[src/rtl/key_cond_pkg.sv]
// key_cond_pkg
//   Shared definitions for the pushbutton conditioner: per-key FSM state
//   encoding, default timing constants and a helper that sizes the
//   stability/hold counter.
package key_cond_pkg;

    typedef enum logic [1:0] {
        REL    = 2'd0,   // released and stable
        P_WAIT = 2'd1,   // press seen, waiting for it to stay stable
        DOWN   = 2'd2,   // pressed and stable, counting towards hold
        R_WAIT = 2'd3    // release seen, waiting for it to stay stable
    } key_state_t;

    localparam int DEF_DEBOUNCE = 20;
    localparam int DEF_HOLD     = 1000;

    // Bits needed to hold values 0..max_val without wrapping.
    function automatic int cnt_width(input int max_val);
        return $clog2(max_val + 1);
    endfunction

endpackage

[src/rtl/key_debounce_chan.sv]
// key_debounce_chan
//   One key channel: two-flop synchronizer, debounce FSM with a shared
//   stability/hold counter, and registered level/pulse outputs.
// Ports
//   clk           in   clock (1 kHz tick domain)
//   rst           in   synchronous active-high reset
//   key           in   raw pushbutton, active-low, asynchronous
//   key_down      out  debounced level, 1 = pressed
//   press_pulse   out  one-cycle pulse on accepted press
//   release_pulse out  one-cycle pulse on accepted release
//   hold_pulse    out  one-cycle pulse once per press after HOLD cycles
module key_debounce_chan
    import key_cond_pkg::*;
#(
    parameter int DEBOUNCE = DEF_DEBOUNCE,
    parameter int HOLD     = DEF_HOLD,
    parameter int CNT_W    = 10
) (
    input  logic clk,
    input  logic rst,
    input  logic key,
    output logic key_down,
    output logic press_pulse,
    output logic release_pulse,
    output logic hold_pulse
);

    localparam logic [CNT_W-1:0] DEB_C  = CNT_W'(DEBOUNCE);
    localparam logic [CNT_W-1:0] HOLD_C = CNT_W'(HOLD);
    localparam logic [CNT_W-1:0] ONE_C  = CNT_W'(1);

    logic [1:0]       sync;   // raw (active-low) key, sync[1] is the safe copy
    key_state_t       state;
    logic [CNT_W-1:0] cnt;
    logic             s;      // synchronized, active-high "pressed"

    assign s = ~sync[1];

    always_ff @(posedge clk) begin
        if (rst) begin
            sync          <= 2'b11;
            state         <= REL;
            cnt           <= '0;
            key_down      <= 1'b0;
            press_pulse   <= 1'b0;
            release_pulse <= 1'b0;
            hold_pulse    <= 1'b0;
        end else begin
            sync          <= {sync[0], key};
            press_pulse   <= 1'b0;
            release_pulse <= 1'b0;
            hold_pulse    <= 1'b0;
            case (state)
                REL: begin
                    if (s) begin
                        state <= P_WAIT;
                        cnt   <= ONE_C;
                    end
                end
                P_WAIT: begin
                    if (!s) begin
                        state <= REL;
                        cnt   <= '0;
                    end else if (cnt == DEB_C) begin
                        state       <= DOWN;
                        press_pulse <= 1'b1;
                        key_down    <= 1'b1;
                        cnt         <= '0;
                    end else begin
                        cnt <= cnt + ONE_C;
                    end
                end
                DOWN: begin
                    if (!s) begin
                        state <= R_WAIT;
                        cnt   <= ONE_C;
                    end else if (cnt < HOLD_C) begin
                        // Saturating count; pulse on the edge it reaches HOLD.
                        cnt        <= cnt + ONE_C;
                        hold_pulse <= (cnt + ONE_C == HOLD_C);
                    end
                end
                R_WAIT: begin
                    if (s) begin
                        // Release bounce: park the counter at saturation so
                        // hold_pulse can never fire again for this press.
                        state <= DOWN;
                        cnt   <= HOLD_C;
                    end else if (cnt == DEB_C) begin
                        state         <= REL;
                        release_pulse <= 1'b1;
                        key_down      <= 1'b0;
                        cnt           <= '0;
                    end else begin
                        cnt <= cnt + ONE_C;
                    end
                end
                default: begin
                    state <= REL;
                    cnt   <= '0;
                end
            endcase
        end
    end

endmodule

[src/rtl/key_conditioner.sv]
// key_conditioner
//   Turns raw active-low pushbuttons into debounced levels plus single-cycle
//   press, release and long-hold pulses. Keys are fully independent.
// Ports
//   Clk_1K        in   1 kHz tick clock
//   Reset         in   synchronous active-high reset
//   KEY           in   [N_KEYS] raw pushbuttons, active-low, asynchronous
//   key_down      out  [N_KEYS] debounced level, 1 = pressed
//   press_pulse   out  [N_KEYS] one-cycle pulse on accepted press
//   release_pulse out  [N_KEYS] one-cycle pulse on accepted release
//   hold_pulse    out  [N_KEYS] one-cycle pulse once per press after HOLD
module key_conditioner
    import key_cond_pkg::*;
#(
    parameter int N_KEYS   = 2,
    parameter int DEBOUNCE = DEF_DEBOUNCE,
    parameter int HOLD     = DEF_HOLD,
    parameter int CNT_W    = 10
) (
    input  logic              Clk_1K,
    input  logic              Reset,
    input  logic [N_KEYS-1:0] KEY,
    output logic [N_KEYS-1:0] key_down,
    output logic [N_KEYS-1:0] press_pulse,
    output logic [N_KEYS-1:0] release_pulse,
    output logic [N_KEYS-1:0] hold_pulse
);

    if (CNT_W < cnt_width(HOLD)) begin : g_cnt_w_err
        $error("key_conditioner: CNT_W too small to count to HOLD");
    end
    if (HOLD <= DEBOUNCE) begin : g_hold_err
        $error("key_conditioner: HOLD must exceed DEBOUNCE");
    end

    for (genvar gi = 0; gi < N_KEYS; gi++) begin : g_chan
        key_debounce_chan #(
            .DEBOUNCE (DEBOUNCE),
            .HOLD     (HOLD),
            .CNT_W    (CNT_W)
        ) u_chan (
            .clk           (Clk_1K),
            .rst           (Reset),
            .key           (KEY[gi]),
            .key_down      (key_down[gi]),
            .press_pulse   (press_pulse[gi]),
            .release_pulse (release_pulse[gi]),
            .hold_pulse    (hold_pulse[gi])
        );
    end

endmodule

[config.mk]
export PLATFORM = asap7
export DESIGN_NAME = key_conditioner
export DESIGN_NICKNAME = d
export VERILOG_FILES = /design/src/rtl/key_cond_pkg.sv /design/src/rtl/key_debounce_chan.sv /design/src/rtl/key_conditioner.sv
export SDC_FILE = /design/constraint.sdc
export NUM_CORES = 1
export LEC_CHECK = 0
export ABC_CLOCK_PERIOD_IN_PS = 290
export BUFFER_PORTS_ARGS = -buffer_cell BUFx2_ASAP7_75t_R
export CAP_MARGIN = 30
export CORE_UTILIZATION = 43
export CORNER = TC
export DETAILED_ROUTE_END_ITERATION = 7
export PLACE_DENSITY = 0.62
export SLEW_MARGIN = 10
export SYNTH_ARGS = -nofsm -noshare
export SYNTH_HDL_FRONTEND = slang
export SYNTH_HIERARCHICAL = 1
export SYNTH_MINIMUM_KEEP_SIZE = 0
export SYNTH_SLANG_ARGS = --single-unit
[constraint.sdc]
# times in ps, capacitances in fF
create_clock -name Clk_1K -period 290 [get_ports Clk_1K]
set_clock_uncertainty 5 [all_clocks]
set_input_delay 72.5 -clock Clk_1K [delete_from_list [all_inputs] [get_ports Clk_1K]]
set_output_delay 72.5 -clock Clk_1K [all_outputs]
set_load 2 [all_outputs]
==> out/qor_table.md, run 1 <==
| Parameter | Value | Unit |
|---|---|---|
| Startpoint kind of the worst setup timing path | register | - |
| Total instance count after detailed placement | 348 | - |
| Horizontal die dimension | 10.6 | um |
| Area of the mapped netlist | 32.2 | um^2 |
| Finish-stage setup viols | 0 | - |
| Switching power total | 71.9 | uW |
| Antenna diode instance count | 0 | - |
| Hold buffer count at CTS | 0 | - |
| Total core area | 71.9 | um^2 |
| Global route overflow | 0 | - |
| Total routing resource utilization after global routing | 0.0667 | - |
| Clock buffer depth | 2 | - |
| Post-route worst setup slack | 20.7 | ps |
| Number of distinct library cells after synthesis | 35 | - |
| Yosys Warn Count | 34 | - |
| Syn avg cell area | 0.123 | um^2 |
| Critical path cell sequence | AO211x2, OR5x1, AND2x4, OA211x2, OR3x1 | - |
| Pin count of the biggest net entering global routing | 13 | - |
| Via count of the first global-routing pass | 2215 | - |
| Share of layout cells above drive strength 1 | 0.374 | - |
| Area growth from synthesis to layout | 13.8 | % |
| VDD IR max | 1.83 | mV |
| Worst hold-check slack | 31.3 | ps |
| # Max-Cap Violations | 0 | - |
| Initial cell density of the core | 0.448 | - |
| Power share of the clock group | 0.309 | - |
| Final Cycle Share | 0.928 | - |
| Ports placed on the boundary | 12 | - |
| Endpoint kind of the worst setup timing path | register | - |
| Clk pin slew, worst setup/hold paths | 36 | ps |
| Worst-skew pair later-pin latency | 52 | ps |
| Worst min path class | in -> reg | - |
| Clock Sink Count | 36 | - |
| Part of the total power dissipated in sequential elements | 0.568 | - |
| Reg2Reg Launch Point | g_chan[1].u_chan/cnt[3]$_SDFFE_PP0P_ | - |
| Cell Count, Final, Fillers Out | 356 | - |
| Worst Setup SP | g_chan[1].u_chan/cnt[3]$_SDFFE_PP0P_ | - |
| Net count after synthesis | 266 | - |
| Iter 0 DRT Violations | 49 | - |
| Number of buffers created by CTS | 5 | - |
| Total wirelength of the detailed-routed design | 595 | um |
| Number of input and output port buffers inserted | 11 | - |
| Cells after Synth | 262 | - |
| Worst-case hold path end point | g_chan[0].u_chan/sync[0]$_SDFF_PP1_ | - |
| Cell Pwr Density | 7340 | mW/mm^2 |
| Die Height | 10.6 | um |
| Post-layout nets | 297 | - |
| Via density per instance | 6.69 | - |
| Hold Path Stages | 2 | - |
| Slew at the pin closest to its max-slew limit | 88.1 | ps |
| WL per Instance | 1.67 | um |
| Global-route wire length before repair | 976 | um |
| Placer congestion estimate | 0.552 | - |
| Result of the run | completed | - |
| Power share of the combinational group | 0.123 | - |
| Hold path start | KEY[0] | - |
| Req. time, crit path | 341 | ps |
| Root Driver | BUFx2_ASAP7_75t_R | - |
| Remaining antenna violation count after routing | 0 | - |
| Setup slack on the worst flop-to-flop path | 21 | ps |
| Sequential share of the synthesized area | 0.326 | - |
| Depth of the worst register-to-register path | 5 | - |
| Total Neg Setup Slack | 0 | ps |
| Total of cells resized after clock tree synthesis | 0 | - |
| Number of max-slew violations in the final report | 0 | - |
| Max stage delay on crit path | 75 | ps |
| Placement Rows | 31 | - |
| Leak pwr | 0.0353 | uW |
| Slowest stage cell, crit path | DFFHQNx1_ASAP7_75t_R | - |
| Die footprint | 113 | um^2 |
| Post-CTS Repair Setup Buffers | 0 | - |
| Hold Vio Cnt, Final | 0 | - |
| Register bit count reported by yosys | 36 | - |
| DPL Wire Length | 456 | um |
| Crit path max fanout | 7 | - |
| Arr. time, crit path | 320 | ps |
| Worst rel slew slack | 0.725 | - |
| Type of the setup path with the least slack | reg -> reg | - |
| RSZ-0062 raised after global routing | false | - |
| Switching share of power | 0.268 | - |
| Timing-limited maximum frequency | 3.71 | GHz |
| Minimum clock period | 269 | ps |
| Fillcell total | 390 | - |
| Via count | 2381 | - |
| TritonCTS clock tree | done | - |
| Pre-CTS setup slack | 23.7 | ps |
| Internal power | 197 | uW |
| Max H-tree Level | 2 | - |
| Detailed Routing Iterations Pass 1 | 4 | - |
| Number of design rule violations left after detail routing | 0 | - |
| Endpoint of the most critical register-to-register path | g_chan[1].u_chan/cnt[4]$_SDFFE_PP0P_ | - |
per-layer routing:
metal | wire, um | global-route usage
M2 | 222 | 0.139
M3 | 325 | 0.151
M4 | 36 | 0.0188
M6 | 0 | 0
M5 | 9 | 0.0109
M7 | 0 | 0
through the flow:
stage / total power [uW] / utilization / area (um^2)
2_1_floorplan: 188 / - / 32.2
3_3_place_gp: 192 / 0.500 / 35.9
3_5_place_dp: 192 / 0.500 / 35.9
4_1_cts: 269 / 0.509 / 36.6
5_1_grt: 275 / 0.509 / 36.6
6_report: 269 / 0.509 / 36.6
how the worst max path moves through the flow:
stage	to	depth (start not counted)
finish	g_chan[1].u_chan/cnt[4]$_SDFFE_PP0P_	5
global placement	g_chan[1].u_chan/cnt[4]$_SDFFE_PP0P_	5
global route	g_chan[1].u_chan/cnt[8]$_SDFFE_PP0P_	6
detailed placement	g_chan[1].u_chan/cnt[4]$_SDFFE_PP0P_	5
CTS	g_chan[1].u_chan/cnt[4]$_SDFFE_PP0P_	5
floorplan	g_chan[1].u_chan/cnt[1]$_SDFFE_PP0P_	5
cell families after synthesis:
family,synth area share
AO/OA/AOI/OAI,0.256
XOR/XNOR,0.0249
adder cells (fa/ha/maj),0.00816
buffers and inverters,0.0920
flip-flops,0.326
AND/OR/NAND/NOR,0.292
synth_stat cells:
library cell	number	area [um^2]
BUFx3_ASAP7_75t_R	3	0.262
NAND2x1_ASAP7_75t_R	8	0.700
AND5x2_ASAP7_75t_R	1	0.292
OR5x1_ASAP7_75t_R	5	0.583
XOR2x2_ASAP7_75t_R	4	0.642
AO32x1_ASAP7_75t_R	6	0.700
XNOR2x2_ASAP7_75t_R	1	0.160
OR2x2_ASAP7_75t_R	7	0.612
AO221x1_ASAP7_75t_R	3	0.437
AND2x4_ASAP7_75t_R	1	0.146
AO211x2_ASAP7_75t_R	1	0.233
AO221x2_ASAP7_75t_R	1	0.160
AOI211x1_ASAP7_75t_R	7	1.22
OA21x2_ASAP7_75t_R	11	1.12
NAND3x1_ASAP7_75t_R	1	0.160
OR4x1_ASAP7_75t_R	5	0.510
MAJx2_ASAP7_75t_R	2	0.262
OR4x2_ASAP7_75t_R	1	0.117
AND3x1_ASAP7_75t_R	10	0.875
OA211x2_ASAP7_75t_R	14	1.63
BUFx2_ASAP7_75t_R	10	0.729
OAI21x1_ASAP7_75t_R	2	0.233
DFFHQNx1_ASAP7_75t_R	36	10.5
AOI21x1_ASAP7_75t_R	6	0.700
OR3x1_ASAP7_75t_R	13	1.14
AO21x2_ASAP7_75t_R	1	0.102
AND4x1_ASAP7_75t_R	9	0.919
AO33x2_ASAP7_75t_R	1	0.146
BUFx6f_ASAP7_75t_R	3	0.437
NOR2x1_ASAP7_75t_R	18	1.57
AND5x1_ASAP7_75t_R	4	0.467
INVx1_ASAP7_75t_R	35	1.53
AO21x1_ASAP7_75t_R	16	1.40
AOI22x1_ASAP7_75t_R	1	0.146
AND2x2_ASAP7_75t_R	15	1.31
power groups by stage:
stage	sequential, uW	combinational, uW	clock [uW]
after floorplan	158	30.1	0
after global placement	159	33.0	0
after detailed placement	159	33.1	0
after CTS	153	33.1	83.5
after global routing	153	34.6	87.3
final	153	33.0	83.0
registers in the layout, summed over array words and instances, names as in the netlist:
signal / cells
g_chan.u_chan/state: 4
g_chan.u_chan/sync: 4
g_chan.u_chan/hold_pulse: 2
g_chan.u_chan/release_pulse: 2
g_chan.u_chan/press_pulse: 2
g_chan.u_chan/key_down: 2
g_chan.u_chan/cnt: 20
layout by cell type (no fill, tap or decap), types with 9 or more instances in the layout:
cell type	count
AND4x1_ASAP7_75t_R	9
OR3x1_ASAP7_75t_R	13
AO21x1_ASAP7_75t_R	16
OA211x2_ASAP7_75t_R	14
BUFx2_ASAP7_75t_R	16
AND2x2_ASAP7_75t_R	15
BUFx3_ASAP7_75t_R	29
AND3x1_ASAP7_75t_R	10
OA21x2_ASAP7_75t_R	11
INVx1_ASAP7_75t_R	35
DFFHQNx1_ASAP7_75t_R	36
NOR2x1_ASAP7_75t_R	18
critical path: cells and delay by family (launching register included):
family | cells | cell delay, ps
simple gates | 3 | 124
flops | 1 | 75
compound gates | 2 | 67
final cells by class:
cell class / instances / area (um^2) / area share
multi-input combinational: 175 / 18.8 / 0.513
sequential: 36 / 10.5 / 0.287
timing repair buffer: 40 / 3.34 / 0.0912
tap: 62 / 1.81 / 0.0494
inverter: 35 / 1.53 / 0.0418
clock buffer: 7 / 0.598 / 0.0163
clock inverter: 1 / 0.0729 / 0.00199
Power figures use the tool's default switching activity.
==> run 2: changes to the inputs <==
--- a/config.mk
+++ b/config.mk
@@ -12,9 +12,8 @@
 export CORNER = TC
 export DETAILED_ROUTE_END_ITERATION = 7
 export PLACE_DENSITY = 0.62
+export SETUP_SLACK_MARGIN = 20.0
 export SLEW_MARGIN = 10
 export SYNTH_ARGS = -nofsm -noshare
 export SYNTH_HDL_FRONTEND = slang
-export SYNTH_HIERARCHICAL = 1
-export SYNTH_MINIMUM_KEEP_SIZE = 0
 export SYNTH_SLANG_ARGS = --single-unit
==> run 2 against run 1 <==
Largest cell class unchanged. Power is 1.2% lower. Utilization increased by 0.55 points. Critical endpoint is now g_chan[1].u_chan.hold_pulse$_SDFF_PP0_. Critical path depth unchanged.
==> out/qor_table.md, run 2 <==
| Parameter | Value | Unit |
|---|---|---|
| Pre-CTS setup slack | 4.74 | ps |
| Reg2Reg Launch Point | g_chan[1].u_chan.cnt[1]$_SDFFE_PP0P_ | - |
| Length of routed wiring on M2 | 266 | um |
| Detail Route M3 WL | 285 | um |
| Worst min path class | in -> reg | - |
| Clock buffer depth | 2 | - |
| Register bit count reported by yosys | 36 | - |
| Endpoint kind of the worst setup timing path | register | - |
| Global route overflow | 0 | - |
| Final Cycle Share | 0.985 | - |
| RSZ-0062 raised after global routing | true | - |
| Area of the mapped netlist | 32.3 | um^2 |
| Setup slack on the worst flop-to-flop path | 4 | ps |
| Number of design rule violations left after detail routing | 0 | - |
| Horizontal die dimension | 10.7 | um |
| Leading cell type by number of instances after synthesis | DFFHQNx1_ASAP7_75t_R | - |
| # Max-Cap Violations | 0 | - |
| Worst rel slew slack | 0.793 | - |
| Antenna diode instance count | 0 | - |
| Pin count of the biggest net entering global routing | 16 | - |
| Hold path start | KEY[0] | - |
| Post-layout nets | 304 | - |
| Clock Sink Count | 36 | - |
| Via count of the first global-routing pass | 2120 | - |
| Leading register cell type out of synthesis | DFFHQNx1_ASAP7_75t_R | - |
| Total core area | 72.3 | um^2 |
| Number of input and output port buffers inserted | 11 | - |
| Die footprint | 114 | um^2 |
| Worst-skew pair later-pin latency | 53 | ps |
| Cell Pwr Density | 7130 | mW/mm^2 |
| Via density per instance | 6.69 | - |
| Post-route worst setup slack | 4.45 | ps |
| Number of max-slew violations in the final report | 0 | - |
| VDD IR max | 1.89 | mV |
| Endpoint of the most critical register-to-register path | g_chan[1].u_chan.hold_pulse$_SDFF_PP0_ | - |
| Total Neg Setup Slack | 0 | ps |
| Placer congestion estimate | 0.565 | - |
| Register ranked first by flip-flop count | g_chan.u_chan.cnt | - |
| Number of buffers created by CTS | 5 | - |
| Iter 0 DRT Violations | 58 | - |
| Registers with the most flip-flops | g_chan.u_chan.cnt (20), g_chan.u_chan.state (4), g_chan.u_chan.sync (4) | - |
| Root Driver | BUFx2_ASAP7_75t_R | - |
| Async set-or-reset flop fraction in the synthesized netlist | 0 | - |
| Via count | 2420 | - |
| Cells after Synth | 267 | - |
| DPL Wire Length | 421 | um |
| Most common cell after layout, fill and taps aside | BUFx3_ASAP7_75t_R | - |
| Hold Path Stages | 2 | - |
| Crit path max fanout | 5 | - |
| Flip-flop count of the largest register after layout | 20 | - |
| Syn avg cell area | 0.121 | um^2 |
| Cell type contributing the most total cell area after synthesis | DFFHQNx1_ASAP7_75t_R | - |
| Clk pin slew, worst setup/hold paths | 34 | ps |
| Most used cells in the layout excluding fill and tap cells | 38 x BUFx3_ASAP7_75t_R, 34 x DFFHQNx1_ASAP7_75t_R, 33 x INVx1_ASAP7_75t_R, 19 x OA211x2_ASAP7_75t_R, 16 x BUFx2_ASAP7_75t_R | - |
| Total routing resource utilization after global routing | 0.0662 | - |
| Area growth from synthesis to layout | 15.2 | % |
| Sequential share of the synthesized area | 0.325 | - |
| Initial cell density of the core | 0.447 | - |
| M4 layer wire length in the routed design | 40 | um |
| Startpoint kind of the worst setup timing path | register | - |
| Detailed Routing Iterations Pass 1 | 3 | - |
| Finish-stage setup viols | 0 | - |
| WL per Instance | 1.66 | um |
| TritonCTS clock tree | done | - |
| Slew at the pin closest to its max-slew limit | 66.3 | ps |
| Result of the run | completed | - |
| Net count after synthesis | 271 | - |
| Global-route wire length before repair | 977 | um |
| Yosys Warn Count | 1 | - |
| Top cell type's share of synthesized area | 0.325 | - |
| Hold Vio Cnt, Final | 0 | - |
| Minimum clock period | 286 | ps |
| Remaining antenna violation count after routing | 0 | - |
| Most instantiated cells after synthesis | 36 x DFFHQNx1_ASAP7_75t_R, 33 x INVx1_ASAP7_75t_R, 19 x OA211x2_ASAP7_75t_R | - |
| Depth of the worst register-to-register path | 5 | - |
| Req. time, crit path | 325 | ps |
| Type of the setup path with the least slack | reg -> reg | - |
| Placement Rows | 31 | - |
| Leak pwr | 0.0376 | uW |
| Number of distinct library cells after synthesis | 31 | - |
| Timing-limited maximum frequency | 3.50 | GHz |
| Worst-case hold path end point | g_chan[0].u_chan.sync[0]$_SDFF_PP1_ | - |
| Ports placed on the boundary | 12 | - |
| Arr. time, crit path | 321 | ps |
| Max H-tree Level | 2 | - |
| Total wirelength of the detailed-routed design | 601 | um |
| Top Metal Used | M5 | - |
| Largest cells by area after synthesis | DFFHQNx1_ASAP7_75t_R 32%, OA211x2_ASAP7_75t_R 6.9%, OA21x2_ASAP7_75t_R 4.7% | - |
| Die Height | 10.7 | um |
| Share of layout cells above drive strength 1 | 0.410 | - |
## run 2: how the worst max path moves through the flow
stage	cells past startpoint	start	slack (ps)	end
after global routing	5	g_chan[1].u_chan.cnt[1]$_SDFFE_PP0P_	2	g_chan[1].u_chan.hold_pulse$_SDFF_PP0_
after floorplan	5	g_chan[1].u_chan.cnt[0]$_SDFFE_PP0P_	11	g_chan[1].u_chan.hold_pulse$_SDFF_PP0_
after CTS	5	g_chan[1].u_chan.cnt[1]$_SDFFE_PP0P_	7	g_chan[1].u_chan.hold_pulse$_SDFF_PP0_
final	5	g_chan[1].u_chan.cnt[1]$_SDFFE_PP0P_	4	g_chan[1].u_chan.hold_pulse$_SDFF_PP0_
after global placement	5	g_chan[1].u_chan.cnt[3]$_SDFFE_PP0P_	9	g_chan[1].u_chan.hold_pulse$_SDFF_PP0_
after detailed placement	5	g_chan[1].u_chan.cnt[3]$_SDFFE_PP0P_	5	g_chan[1].u_chan.hold_pulse$_SDFF_PP0_
## run 2: worst max-delay path: stages, from the launching register on
cell and delay, ps:
DFFHQNx1_ASAP7_75t_R 63, BUFx6f_ASAP7_75t_R 24, OR5x1_ASAP7_75t_R 53, OR4x1_ASAP7_75t_R 49
XOR2x2_ASAP7_75t_R 39, AND5x1_ASAP7_75t_R 39
## run 2: routing by layer
metal  vias up  GRT usage
M7           -          0
M2        1309      0.167
M3         107      0.122
M1         996          -
M6           0          0
M4           8     0.0195
M5           0     0.0135
## run 2: cell families (layout without fill, tap and decap cells)
family	Yosys count	count (layout)	share of synthesized area
adders and majority gates	1	1	0.00406
AOI/OAI and AO/OA	73	73	0.265
buffers and inverters	58	91	0.106
and+or+nand+nor	93	93	0.270
xor gates and xnor gates	6	6	0.0307
DFF	36	36	0.325
## run 2: stage by stage
stage	hold slack, ps	cell area (um^2)	cells	utilization	power [uW]
finish	31.6	37.2	362	0.515	266
global route	27.3	37.2	362	0.515	272
CTS	30.2	36.7	357	0.508	266
detailed placement	41.3	35.5	344	0.491	192
global placement	41.1	35.5	344	0.491	192
floorplan	40.7	32.3	267	-	187
## run 2: cell type report
cell class,count,area [um^2]
Inverter,33,1.44
Sequential cell,36,10.5
Clock buffer,7,0.598
Timing Repair Buffer,51,4.42
Multi-Input combinational cell,173,18.4
Tap cell,62,1.81
Fill cell,397,35.1
## run 2: power breakdown
group          internal, uW  switching (uW)  leakage, uW
logic                  15.2            17.6       0.0290
registers               150            3.96      0.00803
clock network          30.1            48.9     0.000614
total                   195            70.4       0.0376
## run 2: what timing repair did
action	in CTS	in global routing
pin swaps	4	12
resized for setup	2	2
setup buffers	6	5
hold buffers	0	0
endpoints found under the setup margin	11	11
cloned	0	0
==> run 3: changes to the inputs <==
--- a/config.mk
+++ b/config.mk
@@ -12,6 +12,7 @@
 export CORNER = TC
 export DETAILED_ROUTE_END_ITERATION = 7
 export PLACE_DENSITY = 0.62
+export REMOVE_ABC_BUFFERS = 1
 export SETUP_SLACK_MARGIN = 20.0
 export SLEW_MARGIN = 10
 export SYNTH_ARGS = -nofsm -noshare
==> run 3 against run 2 <==
Setup slack better by 11 ps. Sequential cell count unchanged. Final area up 1.4%. Largest power group unchanged.
==> out/qor_table.md, run 3 (synthesis results as in run 2) <==
| Parameter | Value | Unit |
|---|---|---|
| # Max-Cap Violations | 0 | - |
| Share of layout cells above drive strength 1 | 0.419 | - |
| Registers with the most flip-flops | g_chan.u_chan.cnt (20), g_chan.u_chan.state (4), g_chan.u_chan.sync (4) | - |
| Hold buffer count at CTS | 0 | - |
| Antenna diode instance count | 0 | - |
| Result of the run | completed | - |
| Total wirelength of the detailed-routed design | 574 | um |
| Horizontal die dimension | 10.7 | um |
| Ports placed on the boundary | 12 | - |
| Leak pwr | 0.0381 | uW |
| M4 layer wire length in the routed design | 30 | um |
| Total Neg Setup Slack | 0 | ps |
| Final Cycle Share | 0.947 | - |
| Kind of cell with the highest combined delay on the critical path | compound AO/OA/AOI/OAI gates | - |
| Register ranked first by flip-flop count | g_chan.u_chan.cnt | - |
| Arr. time, crit path | 322 | ps |
| Flip-flop count of the largest register after layout | 20 | - |
| Switching power total | 74.9 | uW |
| Detailed Routing Iterations Pass 1 | 2 | - |
| Clock Sink Count | 36 | - |
| Length of routed wiring on M2 | 241 | um |
| Remaining antenna violation count after routing | 0 | - |
| Fraction of the core area covered by cells at the end of the flow | 0.522 | - |
| Most used cells in the layout excluding fill and tap cells | 38 x BUFx3_ASAP7_75t_R, 33 x INVx1_ASAP7_75t_R, 33 x DFFHQNx1_ASAP7_75t_R, 19 x OA211x2_ASAP7_75t_R, 16 x BUFx2_ASAP7_75t_R | - |
| Worst rel slew slack | 0.804 | - |
| Via density per instance | 6.58 | - |
| Slowest stage cell, crit path | DFFHQNx1_ASAP7_75t_R | - |
| Number of design rule violations left after detail routing | 0 | - |
| Clk pin slew, worst setup/hold paths | 37 | ps |
| Cell Pwr Density | 8180 | mW/mm^2 |
| Max stage delay on crit path | 64 | ps |
| Worst-skew pair later-pin latency | 53 | ps |
| Post-layout nets | 304 | - |
| Part of the total power dissipated in sequential elements | 0.498 | - |
| Most common cell after layout, fill and taps aside | BUFx3_ASAP7_75t_R | - |
| Buffers plus inverters on the worst setup path | 2 | - |
| Via count of the first global-routing pass | 2289 | - |
| Number of input and output port buffers inserted | 11 | - |
| Startpoint kind of the worst setup timing path | register | - |
| Initial cell density of the core | 0.447 | - |
| Endpoint kind of the worst setup timing path | register | - |
| Placer congestion estimate | 0.563 | - |
| Switching share of power | 0.242 | - |
| Type of the setup path with the least slack | reg -> reg | - |
| Critical path cell sequence | BUFx3, AND2x2, OR4x1, OAI21x1, BUFx3, OAI21x1, OA211x2 | - |
| Slew at the pin closest to its max-slew limit | 62.9 | ps |
| Internal power | 234 | uW |
| Via count | 2389 | - |
| Die Height | 10.7 | um |
| Die footprint | 114 | um^2 |
| Number of buffers created by CTS | 5 | - |
| Root Driver | BUFx2_ASAP7_75t_R | - |
| RSZ-0062 raised after global routing | true | - |
| Max H-tree Level | 2 | - |
| Global route overflow | 0 | - |
| Power share of the combinational group | 0.112 | - |
| Iter 0 DRT Violations | 45 | - |
| Placement Rows | 31 | - |
| Hold Vio Cnt, Final | 0 | - |
| DPL Wire Length | 428 | um |
| VDD IR max | 1.91 | mV |
| Worst min path class | in -> reg | - |
| Area growth from synthesis to layout | 16.7 | % |
| Req. time, crit path | 337 | ps |
| Finish-stage setup viols | 0 | - |
| Total core area | 72.3 | um^2 |
| Number of max-slew violations in the final report | 0 | - |
| Crit path max fanout | 6 | - |
| Pin count of the biggest net entering global routing | 18 | - |
| Power share of the clock group | 0.390 | - |
| Global-route wire length before repair | 963 | um |
| Minimum clock period | 275 | ps |
| WL per Instance | 1.58 | um |
| TritonCTS clock tree | done | - |
| Clock buffer depth | 2 | - |
| Timing-limited maximum frequency | 3.64 | GHz |
| Total routing resource utilization after global routing | 0.0640 | - |
| Detail Route M3 WL | 295 | um |
==> run 3: final timing paths <==
path	from	end	slack [ps]	cells past startpoint
max	g_chan[1].u_chan.cnt[4]$_SDFFE_PP0P_	g_chan[1].u_chan.cnt[8]$_SDFFE_PP0P_	15	7
max reg2reg	g_chan[1].u_chan.cnt[4]$_SDFFE_PP0P_	g_chan[1].u_chan.cnt[8]$_SDFFE_PP0P_	15	7
min reg2reg	g_chan[0].u_chan.sync[0]$_SDFF_PP1_	g_chan[0].u_chan.sync[1]$_SDFF_PP1_	39	1
min	KEY[1]	g_chan[1].u_chan.sync[0]$_SDFF_PP1_	30	2
==> run 3: power groups by stage <==
stage	Combinational, uW	Sequential [uW]	Clock (uW)
after floorplan	20.4	162	0
after detailed placement	31.9	160	0
after CTS	33.5	154	122
after global routing	36.1	154	127
after global placement	31.9	160	0
final	34.6	154	121
==> run 3: area by class of cell <==
| class | count | area [um^2] |
|---|---|---|
| flip-flops and latches | 36 | 10.5 |
| inverters | 33 | 1.44 |
| fillers | 383 | 34.6 |
| well taps | 62 | 1.81 |
| clock inverters | 1 | 0.0729 |
| clock buffers | 7 | 1.01 |
| multi-input cells | 173 | 18.5 |
| repair buffers | 51 | 4.42 |
==> run 3: per-layer routing <==
layer | global-route usage | vias up | share of wire
M3 | 0.137 | 80 | 0.51
M5 | 0.0109 | 0 | 0.012
M4 | 0.0188 | 10 | 0.052
M7 | 0 | - | 0
M2 | 0.142 | 1302 | 0.42
M1 | - | 997 | -
M6 | 0 | 0 | 0
==> run 3: per-stage QoR <==
step / total power [uW] / worst slack [ps] / instances / hold WS [ps] / cell area [um^2]
5_1_grt: 317 / 12.0 / 363 / 24.8 / 37.7
3_5_place_dp: 192 / 11.7 / 346 / 41.7 / 35.7
2_1_floorplan: 182 / 7.25 / 242 / 40.7 / 30.4
6_report: 309 / 15.3 / 363 / 29.9 / 37.7
4_1_cts: 310 / 15.7 / 361 / 28.2 / 37.5
3_3_place_gp: 192 / 13.4 / 346 / 40.9 / 35.7
==> run 3: what timing repair did <==
item / in CTS / in global routing
setup endpoints to repair: 9 / 18
pin swaps: 4 / 3
endpoints found under the hold margin: 0 / 0
gates resized for setup: 2 / 6
setup buffers: 7 / 2
==> run 3: worst register-to-register path, stage by stage, from the launching register on <==
cell                  delay [ps]
DFFHQNx1_ASAP7_75t_R          64
BUFx3_ASAP7_75t_R             26
AND2x2_ASAP7_75t_R            19
OR4x1_ASAP7_75t_R             50
OAI21x1_ASAP7_75t_R           32
BUFx3_ASAP7_75t_R             32
OAI21x1_ASAP7_75t_R           10
OA211x2_ASAP7_75t_R           35
